$ cat src/rtl/seg_disp_pkg.sv
// seg_disp_pkg: shared constants for the memory-mapped 7-segment scan display.
package seg_disp_pkg;
    // Active-low gfedcba patterns for hex digits 0..F
    localparam logic [6:0] SEG7_CODE [16] = '{
        7'h40, 7'h79, 7'h24, 7'h30, 7'h19, 7'h12, 7'h02, 7'h78,
        7'h00, 7'h10, 7'h08, 7'h03, 7'h46, 7'h21, 7'h06, 7'h0E
    };
    localparam logic [6:0] SEG_BLANK = 7'h7F;
    localparam int CTRL_EN       = 0;
    localparam int CTRL_HOLD     = 1;
    localparam int CTRL_MASK_LSB = 8;
    localparam int REG_DATA_OFS  = 0;
    localparam int REG_CTRL_OFS  = 4;
endpackage

$ cat src/rtl/seg7_nibble_decode.sv
// seg7_nibble_decode: combinational hex nibble to active-low 7-segment pattern.
module seg7_nibble_decode
    import seg_disp_pkg::*;
(
    input  logic [3:0] nibble,
    output logic [6:0] seg
);
    assign seg = SEG7_CODE[nibble];
endmodule

$ cat src/rtl/mmio_seg_scan_display.sv
// mmio_seg_scan_display: bus-mapped DATA/CTRL registers driving a scanned common-anode hex display.
// Define SEG_LEAD_ZERO_BLANK_EN to auto-blank leading zero digits (digit 0 is always shown).
module mmio_seg_scan_display
    import seg_disp_pkg::*;
#(
    parameter int                ADDR_W     = 32,
    parameter int                DATA_W     = 32,
    parameter int                NUM_DIGITS = 8,
    parameter logic [ADDR_W-1:0] BASE_ADDR  = 32'h8000_0064,
    parameter int                SCAN_DIV   = 1024
) (
    input  logic                  clk,
    input  logic                  rst_n,
    input  logic [ADDR_W-1:0]     addr,
    input  logic [DATA_W-1:0]     wdata,
    input  logic [DATA_W/8-1:0]   wstrb,
    input  logic                  wen,
    output logic [6:0]            seg,
    output logic [NUM_DIGITS-1:0] an,
    output logic [DATA_W-1:0]     disp_q
);
    localparam int IDX_W = NUM_DIGITS > 1 ? $clog2(NUM_DIGITS) : 1;
    localparam int PRE_W = $clog2(SCAN_DIV);

    if (NUM_DIGITS > DATA_W / 4) begin : g_bad_digits
        $error("NUM_DIGITS must not exceed DATA_W/4");
    end
    if (NUM_DIGITS + CTRL_MASK_LSB > DATA_W) begin : g_bad_mask
        $error("blank mask does not fit in CTRL");
    end
    if (SCAN_DIV < 2) begin : g_bad_div
        $error("SCAN_DIV must be at least 2");
    end

    logic [DATA_W-1:0]     data_q, bmask;
    logic                  en_q, hold_q;
    logic [NUM_DIGITS-1:0] mask_q, mask_d, an_d;
    logic [PRE_W-1:0]      presc;
    logic [IDX_W-1:0]      idx;
    logic [3:0]            nibble;
    logic [6:0]            dec, seg_d;
    logic                  hit_data, hit_ctrl, run, presc_wrap, lead_blank, blank;

    assign hit_data = wen && addr == BASE_ADDR + ADDR_W'(REG_DATA_OFS);
    assign hit_ctrl = wen && addr == BASE_ADDR + ADDR_W'(REG_CTRL_OFS);

    always_comb begin
        bmask  = '0;
        mask_d = mask_q;
        for (int i = 0; i < DATA_W / 8; i++) bmask[8*i +: 8] = {8{wstrb[i]}};
        for (int i = 0; i < NUM_DIGITS; i++)
            mask_d[i] = wstrb[(CTRL_MASK_LSB + i) / 8] ? wdata[CTRL_MASK_LSB + i] : mask_q[i];
    end

    always_ff @(posedge clk or negedge rst_n) begin
        if (!rst_n) begin
            data_q <= '0;
            en_q   <= 1'b1;
            hold_q <= 1'b0;
            mask_q <= '0;
        end else begin
            if (hit_data) data_q <= (data_q & ~bmask) | (wdata & bmask);
            if (hit_ctrl) begin
                en_q   <= wstrb[CTRL_EN / 8] ? wdata[CTRL_EN] : en_q;
                hold_q <= wstrb[CTRL_HOLD / 8] ? wdata[CTRL_HOLD] : hold_q;
                mask_q <= mask_d;
            end
        end
    end

    // Counters freeze in place while disabled or held so scanning resumes where it stopped
    assign run        = en_q && !hold_q;
    assign presc_wrap = presc == PRE_W'(SCAN_DIV - 1);

    always_ff @(posedge clk or negedge rst_n) begin
        if (!rst_n) begin
            presc <= '0;
            idx   <= '0;
        end else if (run) begin
            presc <= presc_wrap ? '0 : presc + 1'b1;
            if (presc_wrap) idx <= idx == IDX_W'(NUM_DIGITS - 1) ? '0 : idx + 1'b1;
        end
    end

`ifdef SEG_LEAD_ZERO_BLANK_EN
    logic [NUM_DIGITS-1:0] nz_above;
    logic                  acc;
    always_comb begin
        acc      = 1'b0;
        nz_above = '0;
        for (int i = NUM_DIGITS - 1; i >= 0; i--) begin
            acc         = acc | (|data_q[4*i +: 4]);
            nz_above[i] = acc;
        end
    end
    assign lead_blank = idx != '0 && !nz_above[idx];
`else
    assign lead_blank = 1'b0;
`endif

    assign nibble = data_q[{idx, 2'b00} +: 4];

    seg7_nibble_decode u_dec (
        .nibble(nibble),
        .seg   (dec)
    );

    assign blank = !en_q || mask_q[idx] || lead_blank;
    assign an_d  = blank ? '1 : ~(NUM_DIGITS'(1) << idx);
    assign seg_d = blank ? SEG_BLANK : dec;

    always_ff @(posedge clk or negedge rst_n) begin
        if (!rst_n) begin
            an  <= '1;
            seg <= SEG_BLANK;
        end else begin
            an  <= an_d;
            seg <= seg_d;
        end
    end

    assign disp_q = data_q;
endmodule

$ cat config.mk
export PLATFORM = asap7
export DESIGN_NAME = mmio_seg_scan_display
export DESIGN_NICKNAME = d
export VERILOG_FILES = /design/src/rtl/seg_disp_pkg.sv /design/src/rtl/seg7_nibble_decode.sv /design/src/rtl/mmio_seg_scan_display.sv
export SDC_FILE = /design/constraint.sdc
export NUM_CORES = 1
export LEC_CHECK = 0
export BUFFER_PORTS_ARGS = -buffer_cell BUFx2_ASAP7_75t_R
export CAP_MARGIN = 30
export CORE_ASPECT_RATIO = 1.25
export CORE_MARGIN = 1.2
export CORE_UTILIZATION = 48
export CORNER = TC
export DETAILED_ROUTE_END_ITERATION = 8
export PLACE_DENSITY = 0.77
export SYNTH_ARGS = -nofsm -noshare
export SYNTH_HDL_FRONTEND = slang
export SYNTH_SLANG_ARGS = --single-unit
$ cat constraint.sdc
# times in ps, capacitances in fF
create_clock -name clk -period 340 [get_ports clk]
set_input_delay 85 -clock clk [delete_from_list [all_inputs] [get_ports clk]]
set_output_delay 85 -clock clk [all_outputs]
set_load 5 [all_outputs]
$ cat asap7_excerpts/config.mk
# Some lines of asap7/config.mk
# The design's config.mk overrides what is set with ?=.
export DONT_USE_CELLS          = *x1p*_ASAP7* *xp*_ASAP7*
export DONT_USE_CELLS          += SDF* ICG*
export IO_PLACER_H             ?= M4
export IO_PLACER_V             ?= M5
export PLACE_DENSITY ?= 0.60
export MIN_ROUTING_LAYER       ?= M2
export MIN_CLK_ROUTING_LAYER   ?= M4
export MAX_ROUTING_LAYER       ?= M7
$ cat asap7_excerpts/tech.lef
# Some lines of asap7/lef/asap7_tech_1x_201209.lef
LAYER M2
  TYPE ROUTING ;
  DIRECTION HORIZONTAL ;
  WIDTH 0.018 ;
  PITCH 0.045 0.036 ;
END M2
LAYER M3
  TYPE ROUTING ;
  DIRECTION VERTICAL ;
  PITCH 0.036 ;
  WIDTH 0.018 ;
END M3
LAYER M4
  TYPE ROUTING ;
  DIRECTION HORIZONTAL ;
  PITCH 0.048 ;
  WIDTH 0.024 ;
END M4
LAYER M5
  TYPE ROUTING ;
  DIRECTION VERTICAL ;
  PITCH 0.048 ;
  WIDTH 0.024 ;
END M5
LAYER M6
  TYPE ROUTING ;
  DIRECTION HORIZONTAL ;
  PITCH 0.064 ;
  WIDTH 0.032 ;
END M6
LAYER M7
  TYPE ROUTING ;
  DIRECTION VERTICAL ;
  PITCH 0.064 ;
  WIDTH 0.032 ;
  TYPE ROUTING ;
  DIRECTION VERTICAL ;
END M7
# Some lines of asap7/lef/asap7sc7p5t_28_R_1x_220121a.lef
SITE asap7sc7p5t
  CLASS CORE ;
  SIZE 0.054 BY 0.270 ;
END asap7sc7p5t
$ cat asap7_excerpts/setRC.tcl
# Some lines of asap7/setRC.tcl
# Resistance in kohm and capacitance in fF, per um of wire. Final timing uses extracted values instead.
set_layer_rc -layer M2 -resistance 4.62311E-02 -capacitance 1.84542E-01
set_layer_rc -layer M3 -resistance 3.63251E-02 -capacitance 1.53955E-01
set_layer_rc -layer M4 -resistance 2.03083E-02 -capacitance 1.89434E-01
set_layer_rc -layer M5 -resistance 1.93005E-02 -capacitance 1.71593E-01
set_layer_rc -layer M6 -resistance 1.18619E-02 -capacitance 1.76146E-01
set_layer_rc -layer M7 -resistance 1.25311E-02 -capacitance 1.47030E-01
set_wire_rc -signal -resistance 3.23151E-02 -capacitance 1.73323E-01
set_wire_rc -clock -resistance 5.13971E-02 -capacitance 1.44549E-01
$ cat asap7_excerpts/cells.lib
/* An excerpt, not the whole library; the values are those that the flow read. Cells: for some kinds
   of gate, the type with the most instances after synthesis of run 1. Some cells of the worst setup
   path after synthesis of run 1 are included. Delay tables are given for some arcs of that path. Of
   an arc's conditions, only those that set its delay on the path are kept. The other tables are
   samples, cut to their first index points. All files have the units and conditions of the first.
   Other cells, attributes and tables are omitted. */
/* asap7/lib/NLDM/asap7sc7p5t_AO_RVT_TT_nldm_211120.lib.gz */
library (asap7sc7p5t_AO_RVT_TT_nldm_211120) {
  delay_model : table_lookup;
  capacitive_load_unit (1,ff);
  leakage_power_unit : "1pW";
  time_unit : "1ps";
  voltage_unit : "1V";
  input_threshold_pct_fall : 50;
  input_threshold_pct_rise : 50;
  nom_temperature : 25;
  nom_voltage : 0.7;
  output_threshold_pct_fall : 50;
  output_threshold_pct_rise : 50;
  slew_lower_threshold_pct_fall : 10;
  slew_lower_threshold_pct_rise : 10;
  slew_upper_threshold_pct_fall : 90;
  slew_upper_threshold_pct_rise : 90;
  operating_conditions (PVT_0P7V_25C) {
    process : 1;
    temperature : 25;
    voltage : 0.7;
  }
  power_lut_template (power_template_7x7_x1) {
    variable_1 : input_transition_time;
    variable_2 : total_output_net_capacitance;
  }
  cell (AO21x1_ASAP7_75t_R) {
    area : 0.08748;
    leakage_power () {
      value : 121.333;
    }
    pin (Y) {
      direction : output;
      function : "(A1 * A2) + (B)";
      max_capacitance : 46.08;
      internal_power () {
        related_pin : "B";
        when : "(!A1 * !A2)";
        rise_power (power_template_7x7_x1) {
          index_1 ("5, 10, 20");
          index_2 ("0.72, 1.44, 2.88");
          values ( \
            "0.101072, 0.105126, 0.108445", \
            "0.096912, 0.100737, 0.104178", \
            "0.092836, 0.0960597, 0.100402" \
          );
        }
      }
    }
    pin (A1) {
      direction : input;
      capacitance : 0.556025;
    }
    pin (A2) {
      direction : input;
      capacitance : 0.57002;
    }
    pin (B) {
      direction : input;
      capacitance : 0.570737;
    }
  }
}
/* asap7/lib/NLDM/asap7sc7p5t_INVBUF_RVT_TT_nldm_220122.lib.gz */
library (asap7sc7p5t_INVBUF_RVT_TT_nldm_211120) {
  cell (INVx1_ASAP7_75t_R) {
    area : 0.04374;
    leakage_power () {
      value : 51.1588;
    }
    pin (Y) {
      direction : output;
      function : "!A";
      max_capacitance : 46.08;
    }
    pin (A) {
      direction : input;
      capacitance : 0.619928;
    }
  }
}
/* asap7/lib/NLDM/asap7sc7p5t_SEQ_RVT_TT_nldm_220123.lib */
library (asap7sc7p5t_SEQ_RVT_TT_nldm_220123) {
  lu_table_template (delay_template_7x7) {
    variable_1 : input_net_transition;
    variable_2 : total_output_net_capacitance;
  }
  power_lut_template (passive_power_template_7x1) {
    variable_1 : input_transition_time;
  }
  cell (DFFASRHQNx1_ASAP7_75t_R) {
    area : 0.37908;
    leakage_power () {
      value : 288.555;
    }
    pin (QN) {
      direction : output;
      function : "IQN";
      max_capacitance : 46.08;
      timing () {
        related_pin : "CLK";
        timing_sense : non_unate;
        timing_type : rising_edge;
        cell_fall (delay_template_7x7) {
          index_1 ("5, 10, 20, 40, 80, 160, 320");
          index_2 ("0.72, 1.44, 2.88, 5.76, 11.52, 23.04, 46.08");
          values ( \
            "52.3163, 58.133, 67.2161, 80.6453, 102.26, 141.037, 216.121", \
            "54.0278, 59.8579, 68.9454, 82.3745, 103.994, 142.767, 217.848", \
            "57.3852, 63.2169, 72.3062, 85.7377, 107.359, 146.133, 221.215", \
            "63.0432, 68.8819, 77.9739, 91.4094, 113.046, 151.79, 226.828", \
            "71.2421, 77.1001, 86.1947, 99.6339, 121.274, 160.028, 235.072", \
            "82.509, 88.3227, 97.4044, 110.844, 132.466, 171.227, 246.26", \
            "97.6352, 103.419, 112.47, 125.896, 147.549, 186.348, 261.403" \
          );
        }
      }
    }
    pin (CLK) {
      direction : input;
      capacitance : 0.462899;
      internal_power () {
        when : "(!D * !RESETN * !SETN * !QN)";
        rise_power (passive_power_template_7x1) {
          index_1 ("5, 10, 20");
          values ( \
            "0.267014, 0.264108, 0.259228" \
          );
        }
      }
    }
    pin (D) {
      direction : input;
      capacitance : 0.561679;
    }
    pin (RESETN) {
      direction : input;
      capacitance : 0.73979;
    }
    pin (SETN) {
      direction : input;
      capacitance : 1.07945;
    }
    ff (IQN,IQNN) {
      clear : "!SETN";
      clocked_on : "CLK";
      next_state : "!D";
      preset : "!RESETN";
    }
  }
}
/* asap7/lib/NLDM/asap7sc7p5t_SIMPLE_RVT_TT_nldm_211120.lib.gz */
library (asap7sc7p5t_SIMPLE_RVT_TT_nldm_211120) {
  lu_table_template (delay_template_7x7_x1) {
    variable_1 : input_net_transition;
    variable_2 : total_output_net_capacitance;
  }
  cell (OR2x2_ASAP7_75t_R) {
    area : 0.08748;
    pin (Y) {
      direction : output;
      function : "(A) + (B)";
      max_capacitance : 92.16;
      timing () {
        related_pin : "B";
        timing_sense : positive_unate;
        timing_type : combinational;
        cell_fall (delay_template_7x7_x1) {
          index_1 ("5, 10, 20, 40, 80, 160, 320");
          index_2 ("1.44, 2.88, 5.76, 11.52, 23.04, 46.08, 92.16");
          values ( \
            "22.7402, 26.1801, 31.8515, 41.8772, 60.9155, 98.477, 173.418", \
            "24.0987, 27.5225, 33.2169, 43.2571, 62.3079, 99.8879, 174.817", \
            "27.3217, 30.7461, 36.4453, 46.491, 65.5452, 103.114, 178.033", \
            "33.2661, 36.7419, 42.4701, 52.54, 71.5134, 109.112, 184.046", \
            "41.655, 45.286, 51.1951, 61.4608, 80.6826, 118.15, 193.069", \
            "53.1033, 57.0376, 63.2255, 73.6393, 92.5639, 130.781, 205.428", \
            "68.0405, 72.4828, 79.3239, 90.0236, 109.318, 146.76, 221.716" \
          );
        }
      }
    }
    pin (A) {
      direction : input;
      capacitance : 0.506717;
    }
    pin (B) {
      direction : input;
      capacitance : 0.520764;
    }
  }
  cell (XNOR2x1_ASAP7_75t_R) {
    area : 0.17496;
    pin (Y) {
      direction : output;
      function : "(A * B) + (!A * !B)";
      max_capacitance : 46.08;
      timing () {
        related_pin : "B";
        timing_sense : negative_unate;
        timing_type : combinational;
        when : "!A";
        cell_rise (delay_template_7x7_x1) {
          index_1 ("5, 10, 20, 40, 80, 160, 320");
          index_2 ("0.72, 1.44, 2.88, 5.76, 11.52, 23.04, 46.08");
          values ( \
            "10.1242, 13.0372, 18.7106, 29.9087, 52.2029, 96.7051, 185.629", \
            "11.5028, 14.4283, 20.1253, 31.3396, 53.6465, 98.1679, 187.09", \
            "13.9732, 17.0987, 22.7931, 34.0636, 56.2864, 100.843, 189.782", \
            "17.5456, 21.2578, 27.8276, 39.3566, 61.7714, 106.308, 195.071", \
            "22.6463, 27.2954, 35.4204, 49.0913, 72.5696, 117.026, 205.935", \
            "29.7782, 35.7739, 46.3517, 62.8965, 91.4017, 138.868, 228.032", \
            "40.2889, 48.3615, 61.8133, 83.3648, 118.986, 176.064, 270.828" \
          );
        }
      }
    }
    pin (A) {
      direction : input;
      capacitance : 1.51956;
    }
    pin (B) {
      direction : input;
      capacitance : 1.51635;
    }
  }
}
Word-level counts from Yosys, hierarchy flattened. Memory sizes are Yosys's and may differ from the RTL's. Cells that the tools add are included.

Add/subtract/negate cells: 2. Equal/unequal tests: 4. Reductions and logical operators: 9. Bitwise gates (word level): 6. Multiplexer cells: 8. Shifts and indexed selects: 2. Magnitude comparators: 2.

Operator list (count): 32-bit AND (2); 32-bit == test (second input constant) (2); 32-bit inverter (1); 32-bit bitwise OR (1); 32-bit by 6-bit variable part select with 4-bit output (1); 7-bit two-way mux (3); 10-bit by 1-bit adder with 10-bit output (second input constant) (1); 10-bit == test (second input constant) (1); 10-bit two-way mux (1); 8-bit two-way mux (1); 8-bit inverter (1); 1-bit by 3-bit << shifter with 8-bit output (first input constant) (1); 2-bit AND reduction (3); 5-bit greater-or-equal comparator (second input constant) (1); 4-bit inverter with 5-bit output (1); 3-bit by 4-bit < comparator with 1-bit output (second input constant) (1); 3-bit by 1-bit adder with 3-bit output (second input constant) (1); 1-bit binary-select mux with 3-bit select (1); 3-bit == test (second input constant) (1); 1-bit logical AND (3); 3-bit two-way mux (1); 1-bit zero test (2); 1-bit logical OR (1); 1-bit two-way mux (1).

Input bits: 71. Logic and storage cells: 42. Bits in registers: 70. Memories kept: 1. ROM bits: 112. Output and inout bits: 47.

Memory list: (name not given) (depth 16, width 7, rd ports 1, clocked after Yosys merged registers in 0, wr ports 0, line seg7_nibble_decode.sv:8) `assign seg = SEG7_CODE[nibble];`.

Depth between registers and ports, before layout. Gate-level depths: netlist of run 1.

Depth after elaboration: 6. Gate-level depth with buffers: 9. Mapped depth without buffers: 7.

By module. A second synthesis of run 1 with hierarchy kept.

Cells, all modules: 400. Area, all modules: 54.806 sq um.

By module, submodules not included: mmio_seg_scan_display (times used 1, area an instance 51.657 sq um, seq. area each 26.536 sq um, cells each 368); seg7_nibble_decode (times used 1, area an instance 3.149 sq um, seq. area each 0.000 sq um, cells each 32).

Least setup slack after synthesis of run 1. Ideal clock, no wire load.

Path type: register -> register. Start: register en_q. End: register idx[2]. Setup time: 28.3 ps. Path slack: -7.9 ps. Required time: 311.7 ps. Period minus slack after synthesis: 347.9 ps. Cell stages (with the launch flop): 7. Data arrival time: 319.6 ps. Path buffers: 0. Cell sequence: DFFASRHQNx1 > OR3x1 > OR5x1 > OR5x1 > OR3x1 > OR2x2 > XNOR2x1.

Word-level cells in the longest chain between the ends: 2.

RTL lines: start: declaration (line mmio_seg_scan_display.sv:36) `logic en_q, hold_q;`; start signal: assignment (line mmio_seg_scan_display.sv:64) `en_q <= wstrb[CTRL_EN / 8] ? wdata[CTRL_EN] : en_q;`; 1-bit logical AND (line mmio_seg_scan_display.sv:72) `assign run = en_q && !hold_q;`; 2-bit AND reduction (no source line); end signal: assignment (line mmio_seg_scan_display.sv:81) `if (presc_wrap) idx <= idx == IDX_W'(NUM_DIGITS - 1) ? '0 : idx + 1'b1;`; end: declaration (line mmio_seg_scan_display.sv:39) `logic [IDX_W-1:0] idx;`.

No other way between the ends. A chain may end at the register's enable or synchronous reset.

Worst setup path in the final report of run 1.
Start: register idx[0]. End: register seg[3].

Word-level cells in the longest chain between the ends: 6. Elaborated cells between the ends (all ways): 9. Classes of those cells: 1 x shift; 5 x mux; 1 x bitwise; 1 x reduce/logical; 1 x memory.

RTL lines: 32-bit by 6-bit variable part select with 4-bit output (line mmio_seg_scan_display.sv:101) `assign nibble = data_q[{idx, 2'b00} +: 4];`; 4-bit inverter with 5-bit output (not written as such) (line seg7_nibble_decode.sv:8); memory 16 x 7 bit; 7-bit two-way mux (not written as such) (2 in a row) (line seg7_nibble_decode.sv:8); 7-bit two-way mux (*) (line mmio_seg_scan_display.sv:110) `assign seg_d = blank ? SEG_BLANK : dec;`; net seg_d[3] (line mmio_seg_scan_display.sv:41) `logic [6:0] dec, seg_d;`; end signal: assignment (line mmio_seg_scan_display.sv:118) `seg <= seg_d;`; end: declaration (line mmio_seg_scan_display.sv:18) `output logic [6:0] seg,`.

Mark *: on every way through the listed nets, which the timed path passes. The rest lies on a longest branch. The select of a mux whose other input is x is not followed.

Use of the excerpt's cells after synthesis of run 1.
Cells by type: DFFASRHQNx1 (count 70, area of all instances 26.536 sq um); INVx1 (count 61, area of all instances 2.668 sq um); AO21x1 (count 57, area of all instances 4.986 sq um); OR2x2 (count 9, area of all instances 0.787 sq um); XNOR2x1 (count 1, area of all instances 0.175 sq um); other types (23) (count 196, area of all instances 19.333 sq um); all cells (count 394, area of all instances 54.485 sq um).

Slew, load and delay along the worst setup path after synthesis of run 1. Ideal clock, no wire load.

Path type: register -> register. Clock arrival at the launching flip-flop: 0.0 ps.

Arcs: DFFASRHQNx1 (pins CLK->QN, edge in and out rise->fall, slew at the input 0.0 ps, load 4.14 fF, cell delay 71.3 ps, arrival at the output 71.3 ps); OR3x1 (pins B->Y, edge in and out fall->fall, slew at the input 46.1 ps, load 3.45 fF, cell delay 48.2 ps, arrival at the output 119.5 ps); OR5x1 (pins E->Y, edge in and out fall->fall, slew at the input 30.2 ps, load 2.98 fF, cell delay 62.3 ps, arrival at the output 181.8 ps); OR5x1 (pins E->Y, edge in and out fall->fall, slew at the input 32.2 ps, load 2.53 fF, cell delay 60.4 ps, arrival at the output 242.3 ps); OR3x1 (pins C->Y, edge in and out fall->fall, slew at the input 29.2 ps, load 1.92 fF, cell delay 38.5 ps, arrival at the output 280.7 ps); OR2x2 (pins B->Y, edge in and out fall->fall, slew at the input 20.3 ps, load 1.52 fF, cell delay 27.6 ps, arrival at the output 308.3 ps); XNOR2x1 (pins B->Y, edge in and out fall->rise, slew at the input 11.6 ps, load 0.56 fF, cell delay 11.3 ps, arrival at the output 319.6 ps).

Data arrival time: 319.6 ps. Required time: 311.7 ps. Path slack: -7.9 ps.

==> impl_summary.md, run 1 <==
Run status
The flow ran to the end, and the final reports show no timing, DRC or antenna violations.

Finish
The final non-filler cell total is 687. The count of fill cells added during filler insertion is 625. In the final design database the tool counted 667 nets. The antenna diode instance count is 0. The proportion of layout cells with a drive suffix above 1 is 37.94%. The layout overhead on the synthesized area is 31.28%.

Yosys
The number of warnings reported in the yosys synthesis log is 1. The most used flip-flop cell after synthesis is DFFASRHQNx1_ASAP7_75t_R. DFFASRHQNx1_ASAP7_75t_R takes more of the synthesized area than any other cell. The post-synthesis async set-or-reset flop share is 100.0%. The sequential fraction of the synthesis area is 48.70%. The area share of the largest cell type after synthesis is 48.70%. The synthesized area per cell is 0.1383 µm². The number of flip-flops and latches in the synthesized netlist is 70. The synthesized netlist occupies a cell area of 54.49 µm². Ranked by total cell area, the synthesized netlist is headed by DFFASRHQNx1_ASAP7_75t_R 49%, AO21x1_ASAP7_75t_R 9.2%, NOR2x1_ASAP7_75t_R 6.1%.

The gate count of the mapped netlist is 394. After synthesis, the most frequently instantiated cells are 70 x DFFASRHQNx1_ASAP7_75t_R, 61 x INVx1_ASAP7_75t_R, 57 x AO21x1_ASAP7_75t_R. Synthesis instantiated 28 different standard cells from the library. Yosys instantiated no cell more often than DFFASRHQNx1_ASAP7_75t_R.

Timing
The setup skew after layout is 3.840 ps. Measured against its own limit, the worst slew margin works out to 67.76%. Setup repair after global routing left no endpoint under its margin. The worst path uses 97.18% of the clock period. The max-slew violation total from the final report is 0. For the final routed database, the setup TNS stands at 0 ps.

The maximum operating frequency is 3027 MHz. The number of hold violations in the final report is 0. The actual slew at the worst max-slew pin is 103.2 ps. The least setup slack across all paths after layout is 9.598 ps. After layout, the minimum clock period comes to 330.4 ps. The final number of setup-violating endpoints is 0.

Clocking
The number of sinks handled by clock tree synthesis is 70. In this run, post-CTS hold repair placed 0 buffers. CTS placed an instance of BUFx4_ASAP7_75t_R at the clock tree root.

The total CTS buffers is 9. Counting along the longest clock path gives a buffer depth of 2. Clock-pin slew was measured on the worst setup and hold paths at 23 ps. TritonCTS built the clock tree.

The depth of the CTS H-tree is 3. The clock reaches the later pin of the worst-skew pair after 63 ps. Post-CTS timing repair inserted 0 buffers for setup.

Global routing
Entering global routing, the biggest net connects 71 pins. Global routing used 16.31% of the available M3 tracks. The most used routing layer is M3. The via count of the first global-routing pass is 4,128. The first global-routing pass estimated 1847 µm of wire. The global routing M4 resource utilization is 3.239%. The global routing usage on M2 is 16.11%. The global-route usage over all layers is 8.340%. For this run the aggregate overflow at the end of global routing stands at 0.

Setup path
The worst register-to-register path begins at idx[0]. In this run the worst path has a maximum fanout of 9. The critical path class is register to register. STA puts the critical path data arrival time at 388 ps. The worst setup path is captured at a register. The endpoint identified for the worst register-to-register timing path is seg[3]. The worst-path cell with the longest stage delay is DFFASRHQNx1_ASAP7_75t_R. The depth of the worst register-to-register path is 9.

The worst setup path is launched from a register. For this run, the slowest stage of the critical path takes 72 ps. Traced cell by cell, the critical path runs through INVx1, BUFx3, AND2x2, AO33x2, OR3x2, BUFx6f, AND3x1, OR3x1, AO21x1. At the worst endpoint, the required time is 398 ps. The reg2reg setup slack is 10 ps. The combined buffer and inverter count along the critical path is 3. The kind of cell with the highest combined delay on the critical path is simple AND/OR/NAND/NOR gates.

Power and ir drop
Power spread over the standard cell area amounts to 5478 mW/mm². The maximum vdd drop is 2.581 mV. The static leakage power is 64.94 nW.

The overall power consumption is 0.3918 mW.

Drt
Dividing the detail-routed wire length by the instance count gives 1.674 µm. The first routing iteration left 122 violations. The post-route antenna net violation count is 0.

The routed via count divided by cell count is 6.100. Summed over all layers, the routed wires come to 1150 µm. The count of vias placed by the detailed router is 4,191. The first TritonRoute pass finished after 4 iterations. After detailed routing, the number of remaining DRC violations is 0.

Floorplanning
The total area inside the core boundary comes to 109.7 µm². The floorplan step set the die height to 14.31 µm. The row count is 43. The die outline area is 170.7 µm². The floorplan step set the die width to 11.93 µm. The effective utilization at floorplan is 49.66%. For this design the top-level I/O count stands at 118.

Placement
The weighted congestion at the end of routability-driven global placement is 0.5451. The count of placed standard cells including taps is 670. The wire-length estimate of the detail-placed layout is 934.5 µm. Port buffering added 117 buffers.

Timing analysis after detailed placement gives a worst setup slack of -10.87 ps.

Run
Across the run, the number of max-cap violations was 0.

Min path
The worst hold path passes through 2 cells. The path class of the tightest hold or removal check is primary input to register. The worst min-delay path startpoint is wdata[16].

The terminating pin of the worst hold path is disp_q[16].
stage by stage:
stage / util (%) / instance area, µm² / hold WS (ps)
global route: 65.20 / 71.53 / 34.85
detailed placement: 63.32 / 69.47 / 75.03
finish: 65.20 / 71.53 / 39.59
global placement: 63.32 / 69.47 / 72.55
CTS: 65.10 / 71.43 / 38.43
floorplan: - / 57.50 / 58.33
power breakdown:
group | internal [mW] | total [mW] | switching, mW | leakage, nW
registers | 0.177 | 0.177 | 0.00000197 | 12.7
logic | 0.0126 | 0.0310 | 0.0184 | 49.8
clock network | 0.0963 | 0.184 | 0.0880 | 2.50
total | 0.285 | 0.392 | 0.106 | 64.9
registers in the layout, summed over array words and instances, names as in the netlist:
signal	flops
an	8
hold_q	1
presc	10
seg	7
mask_q	8
disp_q	32
idx	3
en_q	1
metal layers:
metal / vias up / routed length (µm)
M6: 0 / 0
M2: 2174 / 355
M4: 89 / 122
M5: 0 / 105
M1: 1644 / -
M3: 284 / 567
M7: - / 0
kinds of logic after synthesis:
family / share of synthesized area [%]
buffers and inverters: 7.145
flip-flops: 48.70
other: 0.08028
AO/OA/AOI/OAI: 18.17
AND/OR/NAND/NOR: 22.69
XOR/XNOR: 2.970
adder cells (fa/ha/maj): 0.2408
layout by cell type (no fill, tap or decap):
master                     n
BUFx2_ASAP7_75t_R        118
DFFASRHQNx1_ASAP7_75t_R   70
TIEHIx1_ASAP7_75t_R       70
INVx1_ASAP7_75t_R         61
AO21x1_ASAP7_75t_R        57
NOR2x1_ASAP7_75t_R        38
AND2x2_ASAP7_75t_R        25
OA21x2_ASAP7_75t_R        21
OR3x1_ASAP7_75t_R         15
BUFx3_ASAP7_75t_R         15
AND3x1_ASAP7_75t_R        12
OR4x1_ASAP7_75t_R         12
NAND2x1_ASAP7_75t_R       11
OR2x2_ASAP7_75t_R          9
BUFx4_ASAP7_75t_R          9
XOR2x2_ASAP7_75t_R         6
OAI21x1_ASAP7_75t_R        5
AO221x1_ASAP7_75t_R        5
AO22x1_ASAP7_75t_R         4
OA211x2_ASAP7_75t_R        4
BUFx6f_ASAP7_75t_R         4
XNOR2x2_ASAP7_75t_R        3
AND4x1_ASAP7_75t_R         3
OR5x1_ASAP7_75t_R          3
AND5x1_ASAP7_75t_R         3
BUFx10_ASAP7_75t_R         3
AO33x2_ASAP7_75t_R         2
NOR3x1_ASAP7_75t_R         2
BUFx8_ASAP7_75t_R          2
INVx5_ASAP7_75t_R          2
OR3x2_ASAP7_75t_R          1
OR4x2_ASAP7_75t_R          1
MAJx2_ASAP7_75t_R          1
AOI211x1_ASAP7_75t_R       1
INVx2_ASAP7_75t_R          1
XNOR2x1_ASAP7_75t_R        1
INVx3_ASAP7_75t_R          1
worst max path at each step:
stage	startpoint	end	slack (ps)	cells past startpoint
2_1_floorplan	en_q	idx[2]	-7	6
3_3_place_gp	addr[24]	disp_q[21]	-7	7
3_5_place_dp	addr[24]	disp_q[21]	-11	7
4_1_cts	idx[0]	seg[3]	4	9
5_1_grt	idx[0]	seg[3]	3	9
6_report	idx[0]	seg[3]	10	9
timing repair:
action                                 4_1_cts  5_1_grt
resized for setup                            0        2
setup endpoints to repair                    0        5
endpoints found under the hold margin        0        0
layout make-up:
type,instances,area (µm²),area share [%]
well taps,86,2.508,3.506
flip-flops and latches,70,26.54,37.10
repair buffers,138,10.70,14.96
inverters,62,2.726,3.812
clock inverters,3,0.2770,0.3873
multi-input cells,245,24.04,33.61
clock buffers,13,1.677,2.344
tie cells,70,3.062,4.280
Note: power is estimated with default switching activity, not from simulation.
==> inputs of run 2 (changes only) <==
--- a/config.mk
+++ b/config.mk
@@ -9,10 +9,12 @@
 export CAP_MARGIN = 30
 export CORE_ASPECT_RATIO = 1.25
 export CORE_MARGIN = 1.2
-export CORE_UTILIZATION = 48
+export CORE_UTILIZATION = 49
 export CORNER = TC
 export DETAILED_ROUTE_END_ITERATION = 8
-export PLACE_DENSITY = 0.77
+export PLACE_DENSITY = 0.78
 export SYNTH_ARGS = -nofsm -noshare
 export SYNTH_HDL_FRONTEND = slang
+export SYNTH_HIERARCHICAL = 1
+export SYNTH_MINIMUM_KEEP_SIZE = 0
 export SYNTH_SLANG_ARGS = --single-unit
==> run 2 against run 1 <==
  * First-iteration DRC count fell by 43%
  * Clock skew is 0.98 ps higher
  * Sequential power is 18% lower
  * Largest power group unchanged
  * Clock power is 7% lower
  * Non-clock buffer count is 3 lower
  * Worst setup slack worse by 4.2 ps
  * Critical path type unchanged
  * Synthesized cell count up 1.5%
  * Critical path depth grew 1
  * Utilization is essentially flat
==> impl_summary.md, run 2 <==
Run status
The run finished with clean final reports.

Clocking
The total CTS buffers is 9. The master cell of the clock root buffer is BUFx4_ASAP7_75t_R. The clock passes through at most 2 buffers. For the worst-skew pair, the clock arrives at the later sink with an insertion delay of 63 ps. The depth of the CTS H-tree is 3. Counting every sink on the clock net gives 70. TritonCTS built the clock tree. The total of hold buffers inserted after clock tree synthesis is 0. Clock-pin slew was measured on the worst setup and hold paths at 22 ps. The number of buffers inserted to repair setup after CTS is 0.

Min path
The kind of path behind the tightest hold check is primary input to async pin.

Drt
The detailed router put a total of 364 µm of wire on M2. The first routing iteration left 69 violations. The remaining routing DRC violations is 0. The amount of wire on M3 after detailed routing is 595 µm. The count of vias placed by the detailed router is 4,212. In the detailed route, the total length drawn on M4 is 159 µm. The post-route antenna net violation count is 0. Before antenna repair, the detailed router went through 4 iterations.

The routed design has 1164 µm of wire. The average detailed-routed wire length per instance is 1.699 µm. Dividing the detail-routed via count by the number of cells gives 6.149.

Finish
The count of fill cells added during filler insertion is 613. The library cells used most frequently in the layout, excluding fill and tap cells, are 117 x BUFx2_ASAP7_75t_R, 71 x INVx1_ASAP7_75t_R, 70 x DFFASRHQNx1_ASAP7_75t_R, 70 x TIEHIx1_ASAP7_75t_R, 55 x OR3x1_ASAP7_75t_R. The flip-flop count of the largest register, all copies and words added is 32. The final standard cell utilization of the core is 65.18%. For this run, the number of standard cells in the final layout without fillers is 685. The repair_antennas step left the layout with diodes totalling 0. The final layout net count is 665. The layout overhead on the synthesized area is 29.74%. The post-route netlist has 41.24% of its cells at a drive strength greater than 1. The most common cell after layout, fill and taps aside is BUFx2_ASAP7_75t_R.

Yosys
The cell area after synthesis is 54.81 µm². The sequential fraction of the synthesis area is 48.42%. The synthesized design spends more area on one cell type than any other, namely DFFASRHQNx1_ASAP7_75t_R. Counting flops with an async set or reset pin after synthesis yields a share of 100.0%. In this run the mean area of a mapped cell was 0.1370 µm². By count the netlist is led by 73 x INVx1_ASAP7_75t_R, 70 x DFFASRHQNx1_ASAP7_75t_R, 55 x OR3x1_ASAP7_75t_R. The gate count of the mapped netlist is 400. In the synthesized netlist the dominant register cell turns out to be DFFASRHQNx1_ASAP7_75t_R.

INVx1_ASAP7_75t_R is the most common cell in the netlist. The area share of the largest cell type after synthesis is 48.42%. The count of unique library cells instantiated by Yosys is 30. The number of flip-flops and latches in the synthesized netlist is 70.

Yosys attributes the largest share of cell area to DFFASRHQNx1_ASAP7_75t_R 48%, OR3x1_ASAP7_75t_R 8.8%, OA21x2_ASAP7_75t_R 8.4%. For this run, the number of Yosys warnings is 33.

Setup path
Along the worst path, the maximum fanout reaches 34. The worst setup path is of the register to register kind. The signal on the critical path passes through BUFx10, BUFx6f, AND3x1, OR4x1, AND2x2, INVx1, AND3x1, AO21x1, AO21x1, OR2x2. For the worst setup path, the data arrival time is 379 ps. The category of the worst setup path capture point is a register. The category of the worst setup path launch point is a register. On the worst path, the slowest cell contributes a delay of 62 ps. The slowest stage of the critical path belongs to the cell DFFASRHQNx1_ASAP7_75t_R.

For the worst setup path, the data required time is 384 ps.

Timing
At the pin with the least slew margin, the transition time is 159.2 ps. The max-slew violation total from the final report is 0. Timing would allow up to 2989 MHz. The number of hold violations in the final report is 0. The worst slew margin relative to its limit is 50.24%.

Setup violations remaining at the end of the flow were counted as 0. After layout, the worst path uses 98.40% of the clock period. Subtracting the final worst setup slack from the clock period gives 334.6 ps. The tightest hold path in the finished design has a slack of 51.29 ps. The setup skew after layout is 4.815 ps. Setup repair after global routing could not meet its margin everywhere.

The least setup slack across all paths after layout is 5.441 ps.

Power and ir drop
The maximum vdd drop is 2.953 mV. Power spread over the standard cell area amounts to 4867 mW/mm². After layout, the design draws a total of 0.3461 mW. The static leakage power is 63.66 nW.

Floorplanning
The die outline area is 168.7 µm². The floorplan has 43 rows. The area of the placeable core is 109.1 µm². The die boundary width is 11.86 µm. Once the floorplan was initialized, standard cells occupied 50.24% of the core. The height of the die is 14.22 µm. The count of pins on the block boundary is 118.

Placement
Counting tap cells, the placed design contains a total of 669 instances. The worst setup slack before clock tree synthesis is -8.589 ps. The congestion estimate from routability-driven global placement came to 0.5579. The count of input and output buffers is 117. Detailed placement finished with a half-perimeter wire length of 961.5 µm.

Run
The max-capacitance violation count is 0.

Global routing
The first global-routing pass estimated 1871 µm of wire. The maximum number of pins on one net before global-route repair is 35. The via count of the first global-routing pass is 4,092. The total overflow left after global routing is 0. The global-route usage over all layers is 8.670%.
==> run 2: logic make-up (layout without fill, tap and decap cells) <==
logic type                 after synthesis  in the layout  synth area share [%]
adders and majority gates                1              1                0.2394
AOI/OAI and AO/OA                       80             80                 15.30
xor gates and xnor gates                10             10                 2.926
and+or+nand+nor                        142            142                 23.60
other                                    1             70               0.07981
buffers and inverters                   96            226                 9.444
DFF                                     70             70                 48.42
==> run 2: routing by layer <==
metal  vias to the layer above  global-route usage [%]  part of all wire [%]
M2                        2181                   16.78                    31
M1                        1651                       -                     -
M6                           0                       0                     0
M5                           0                   2.745                   3.9
M7                           -                       0                     0
M3                         322                   18.54                    51
M4                          58                   4.242                    14
==> run 2: final cells by class <==
cell class / instances / area, µm² / area share [%]
tie cells: 70 / 3.062 / 4.306
clock buffers: 12 / 1.473 / 2.071
multi-input cells: 233 / 23.07 / 32.44
repair buffers: 135 / 10.75 / 15.11
well taps: 86 / 2.508 / 3.527
clock inverters: 4 / 0.3353 / 0.4716
flip-flops and latches: 70 / 26.54 / 37.32
inverters: 75 / 3.383 / 4.757
==> run 2: through the flow <==
stage	setup TNS (ps)	cell area (µm²)
floorplan	0	57.97
global placement	-144.8	69.20
detailed placement	-232.0	69.20
CTS	0	71.03
global route	-2.511	71.11
finish	0	71.11
==> run 2: worst paths after layout <==
kind / from / to / slack (ps) / cells after the start
setup / recovery: idx[0] / seg[6] / 5 / 10
hold / removal: rst_n / presc[6] / 51 / 1
setup reg to reg: idx[0] / seg[6] / 5 / 10
hold reg to reg: disp_q[30] / disp_q[30] / 74 / 2
max in group asynchronous: rst_n / idx[1] / 196 / 2
min in group clk: wdata[30] / disp_q[30] / 61 / 3
==> run 2: power by group <==
part / switching, mW / internal [mW]
sequential: 0.00000000126 / 0.146
combinational: 0.0160 / 0.0122
clock: 0.0871 / 0.0846
==> run 2: worst max-delay path: cells and delay by family (launching register included) <==
| kind | cells | cell delay, ps |
|---|---|---|
| compound gates | 2 | 37 |
| buf+inv | 3 | 79 |
| flops | 1 | 62 |
| simple gates | 5 | 138 |
==> run 2: what timing repair did <==
item                       CTS  global route
cloned                       0             0
setup endpoints to repair    7             7
hold endpoints to repair     0             0
resized for setup            2             3
==> inputs of run 3 (changes only) <==
--- a/config.mk
+++ b/config.mk
@@ -9,10 +9,10 @@
 export CAP_MARGIN = 30
 export CORE_ASPECT_RATIO = 1.25
 export CORE_MARGIN = 1.2
-export CORE_UTILIZATION = 49
+export CORE_UTILIZATION = 54
 export CORNER = TC
 export DETAILED_ROUTE_END_ITERATION = 8
-export PLACE_DENSITY = 0.78
+export PLACE_DENSITY = 0.81
 export SYNTH_ARGS = -nofsm -noshare
 export SYNTH_HDL_FRONTEND = slang
 export SYNTH_HIERARCHICAL = 1
==> constraint.sdc (replaced) <==
# times in ps, capacitances in fF
create_clock -name clk -period 380 [get_ports clk]
set_input_delay 95 -clock clk [delete_from_list [all_inputs] [get_ports clk]]
set_output_delay 95 -clock clk [all_outputs]
set_load 5 [all_outputs]
==> run 3 against run 2 <==
  * Die area down 7.6%
  * Non-clock buffer count down 12
  * Fmax down 7.7%
  * Register-to-register slack better by 12 ps
  * Clock skew down 1.1 ps
  * Combinational power down 13%
  * Final cell count down 2.3%
  * Critical endpoint unchanged
  * Sequential power down 10%
  * Largest cell class unchanged
==> impl_summary.md, run 3 (synthesis results as in run 2) <==
Timing
The number of hold violations in the final report came to 0. In this run the tightest slew margin relative to its limit is 45.84%. The actual slew at the worst max-slew pin is 173.3 ps. The post-route minimum period is 362.6 ps. Setup repair after global routing left no endpoint under its margin.

The setup skew after layout is 3.722 ps. Based on the critical path, the design can be clocked at up to 2758 MHz. The ratio of final minimum period to clock period is 95.42%. Setup violations remaining at the end of the flow were counted as 0. The aggregate negative setup slack is 0 ps. The max-slew violation total from the final report came to 0.

Global routing
Global routing consumed, over all layers together, 9.095% of the routing resources. The total overflow left after global routing is 0. The via count of the first global-routing pass is 4,077. The global-route wire length before repair is 1845 µm. Entering global routing, the biggest net connects 39 pins.

Clocking
After clock tree synthesis, the clock-pin slew on the worst setup and hold paths is 21 ps. The total of hold buffers inserted after clock tree synthesis is 0. The total CTS buffers is 9. The clock passes through at most 2 buffers.

Counting every sink on the clock net gives 70. The clock reaches the later pin of the worst-skew pair after 62 ps. Once the clock tree was built, the resizer swapped 0 gates to a different size. The depth of the CTS H-tree is 3.

TritonCTS built the clock tree. The master cell of the clock root buffer is BUFx4_ASAP7_75t_R. In this run the post-CTS setup repair buffer count came out at 0.

Drt
In the detailed route, the total length drawn on M3 is 561 µm. After detailed routing, the average wire length per cell comes to 1.688 µm. The number of violations reported at the end of detailed-routing iteration 0 is 109. Using the TritonRoute via totals, the vias-per-cell ratio works out to 6.141.

In this run the remaining antenna-violating nets after routing total 0. The aggregate routed wire length is 1129 µm. After detailed routing, the number of remaining DRC violations is 0. The count of vias placed by the detailed router is 4,108. The post-route M2 wirelength is 364 µm. The count of TritonRoute iterations in the first routing pass is 4.

In the detailed route, the total length drawn on M4 is 139 µm.

Finish
The final standard cell utilization of the core is 70.06%. The proportion of layout cells with a drive suffix above 1 is 39.52%. From synthesis to final layout, the design area changed by 26.84%. The flip-flop count of the largest register, all copies and words added is 32. At the end of the flow, the number of nets in the layout was 653. The top cell types in the final layout, fill and taps aside, are 119 x BUFx2_ASAP7_75t_R, 73 x INVx1_ASAP7_75t_R, 70 x DFFASRHQNx1_ASAP7_75t_R, 70 x TIEHIx1_ASAP7_75t_R, 55 x OR3x1_ASAP7_75t_R. 0 antenna diodes ended up in the layout.

The most common cell after layout, fill and taps aside is BUFx2_ASAP7_75t_R.

Run
The max-capacitance violation count is 0.

Power and ir drop
In this run the power spent charging and discharging nets is 0.08788 mW. Net switching is 28.38% of the power. For this design the ratio of total power to cell area is 4454 mW/mm². In this run the static leakage power is 59.92 nW.

The clock share of power is 49.8%. Combinational cells account for 7.9% of the total power. Per report_power, the sequential group accounts for 42.3% of the total.

Internal power comes to 0.2217 mW. The maximum vdd drop is 1.648 mV.

Setup path
The reg2reg setup slack is 17 ps. The depth of the worst register-to-register path is 10. The category of the worst setup path launch point is a register.

The category of the worst setup path capture point is a register. For the worst setup path, the data arrival time is 408 ps. The capture point of the worst reg-to-reg path is seg[6]. The worst setup path is of the register to register kind. The worst reg2reg path startpoint is idx[0]. In this run the worst path has a maximum fanout of 25. For the worst setup path, the data required time is 425 ps.

Floorplanning
Measured along the y axis, the die boundary spans 13.66 µm. The die boundary width is 11.41 µm. The initialized floorplan defines 41 standard-cell rows.

The floorplan step defined a die boundary enclosing 155.9 µm². The effective utilization at floorplan is 55.23%. Pin placement for this block handled 118 I/O pins. In this run the standard cell core region covers 99.23 µm².

Min path
The kind of path behind the tightest hold check is primary input to async pin.

Placement
In this run the tool buffered the top-level ports with 117 buffer cells. The placed wire-length estimate is 918 µm. The weighted congestion at the end of routability-driven global placement is 0.5499.

Run status
The flow ran to the end, and the final reports show no timing, DRC or antenna violations.
==> run 3: final cells by class <==
class / instances / area, µm²
multi-input cells: 233 / 23.05
repair buffers: 123 / 9.346
clock buffers: 14 / 1.648
tie cells: 70 / 3.062
inverters: 75 / 3.339
well taps: 82 / 2.391
fillers: 551 / 29.71
flip-flops and latches: 70 / 26.54
clock inverters: 2 / 0.1458
==> run 3: critical path, stage by stage (launching register included) <==
cell	delay (ps)
DFFASRHQNx1_ASAP7_75t_R	71
BUFx6f_ASAP7_75t_R	34
NAND2x1_ASAP7_75t_R	12
OA211x2_ASAP7_75t_R	37
OR4x1_ASAP7_75t_R	35
AND2x2_ASAP7_75t_R	35
INVx1_ASAP7_75t_R	21
AND3x1_ASAP7_75t_R	35
AO21x1_ASAP7_75t_R	20
AO21x1_ASAP7_75t_R	18
OR2x2_ASAP7_75t_R	18
==> run 3: stage by stage <==
step / hold WS (ps) / std cells / instance area, µm² / power [mW] / worst slack (ps)
after global routing: 56.81 / 669 / 69.52 / 0.3184 / 8.085
after global placement: 73.06 / 653 / 67.72 / 0.1592 / 6.784
after detailed placement: 75.06 / 653 / 67.72 / 0.1594 / 0.9152
after CTS: 58.97 / 669 / 69.52 / 0.3108 / 21.89
final: 58.88 / 669 / 69.52 / 0.3096 / 17.41
after floorplan: 68.33 / 469 / 57.82 / 0.1414 / 3.887
==> run 3: power by group through the flow <==
| stage | registers (mW) | clock network [mW] | logic, mW |
|---|---|---|---|
| 3_5_place_dp | 0.135 | 0 | 0.0242 |
| 2_1_floorplan | 0.135 | 0 | 0.00622 |
| 5_1_grt | 0.131 | 0.161 | 0.0261 |
| 3_3_place_gp | 0.135 | 0 | 0.0240 |
| 4_1_cts | 0.131 | 0.156 | 0.0243 |
| 6_report | 0.131 | 0.154 | 0.0245 |
==> run 3: per-layer routing <==
| layer | up-vias | part of all wire (%) | global-route usage [%] |
|---|---|---|---|
| M4 | 56 | 12 | 4.251 |
| M7 | - | 0 | 0 |
| M2 | 2159 | 32 | 17.23 |
| M1 | 1627 | - | - |
| M5 | 0 | 5.6 | 3.961 |
| M3 | 266 | 50 | 19.19 |
| M6 | 0 | 0 | 0 |
==> run 3: worst max path at each step <==
stage | startpoint | end | cells past startpoint
2_1_floorplan | idx[0] | seg[6] | 11
3_3_place_gp | addr[23] | disp_q[5] | 7
3_5_place_dp | addr[23] | mask_q[7] | 7
4_1_cts | idx[1] | seg[6] | 9
5_1_grt | idx[1] | seg[6] | 9
6_report | idx[0] | seg[6] | 10
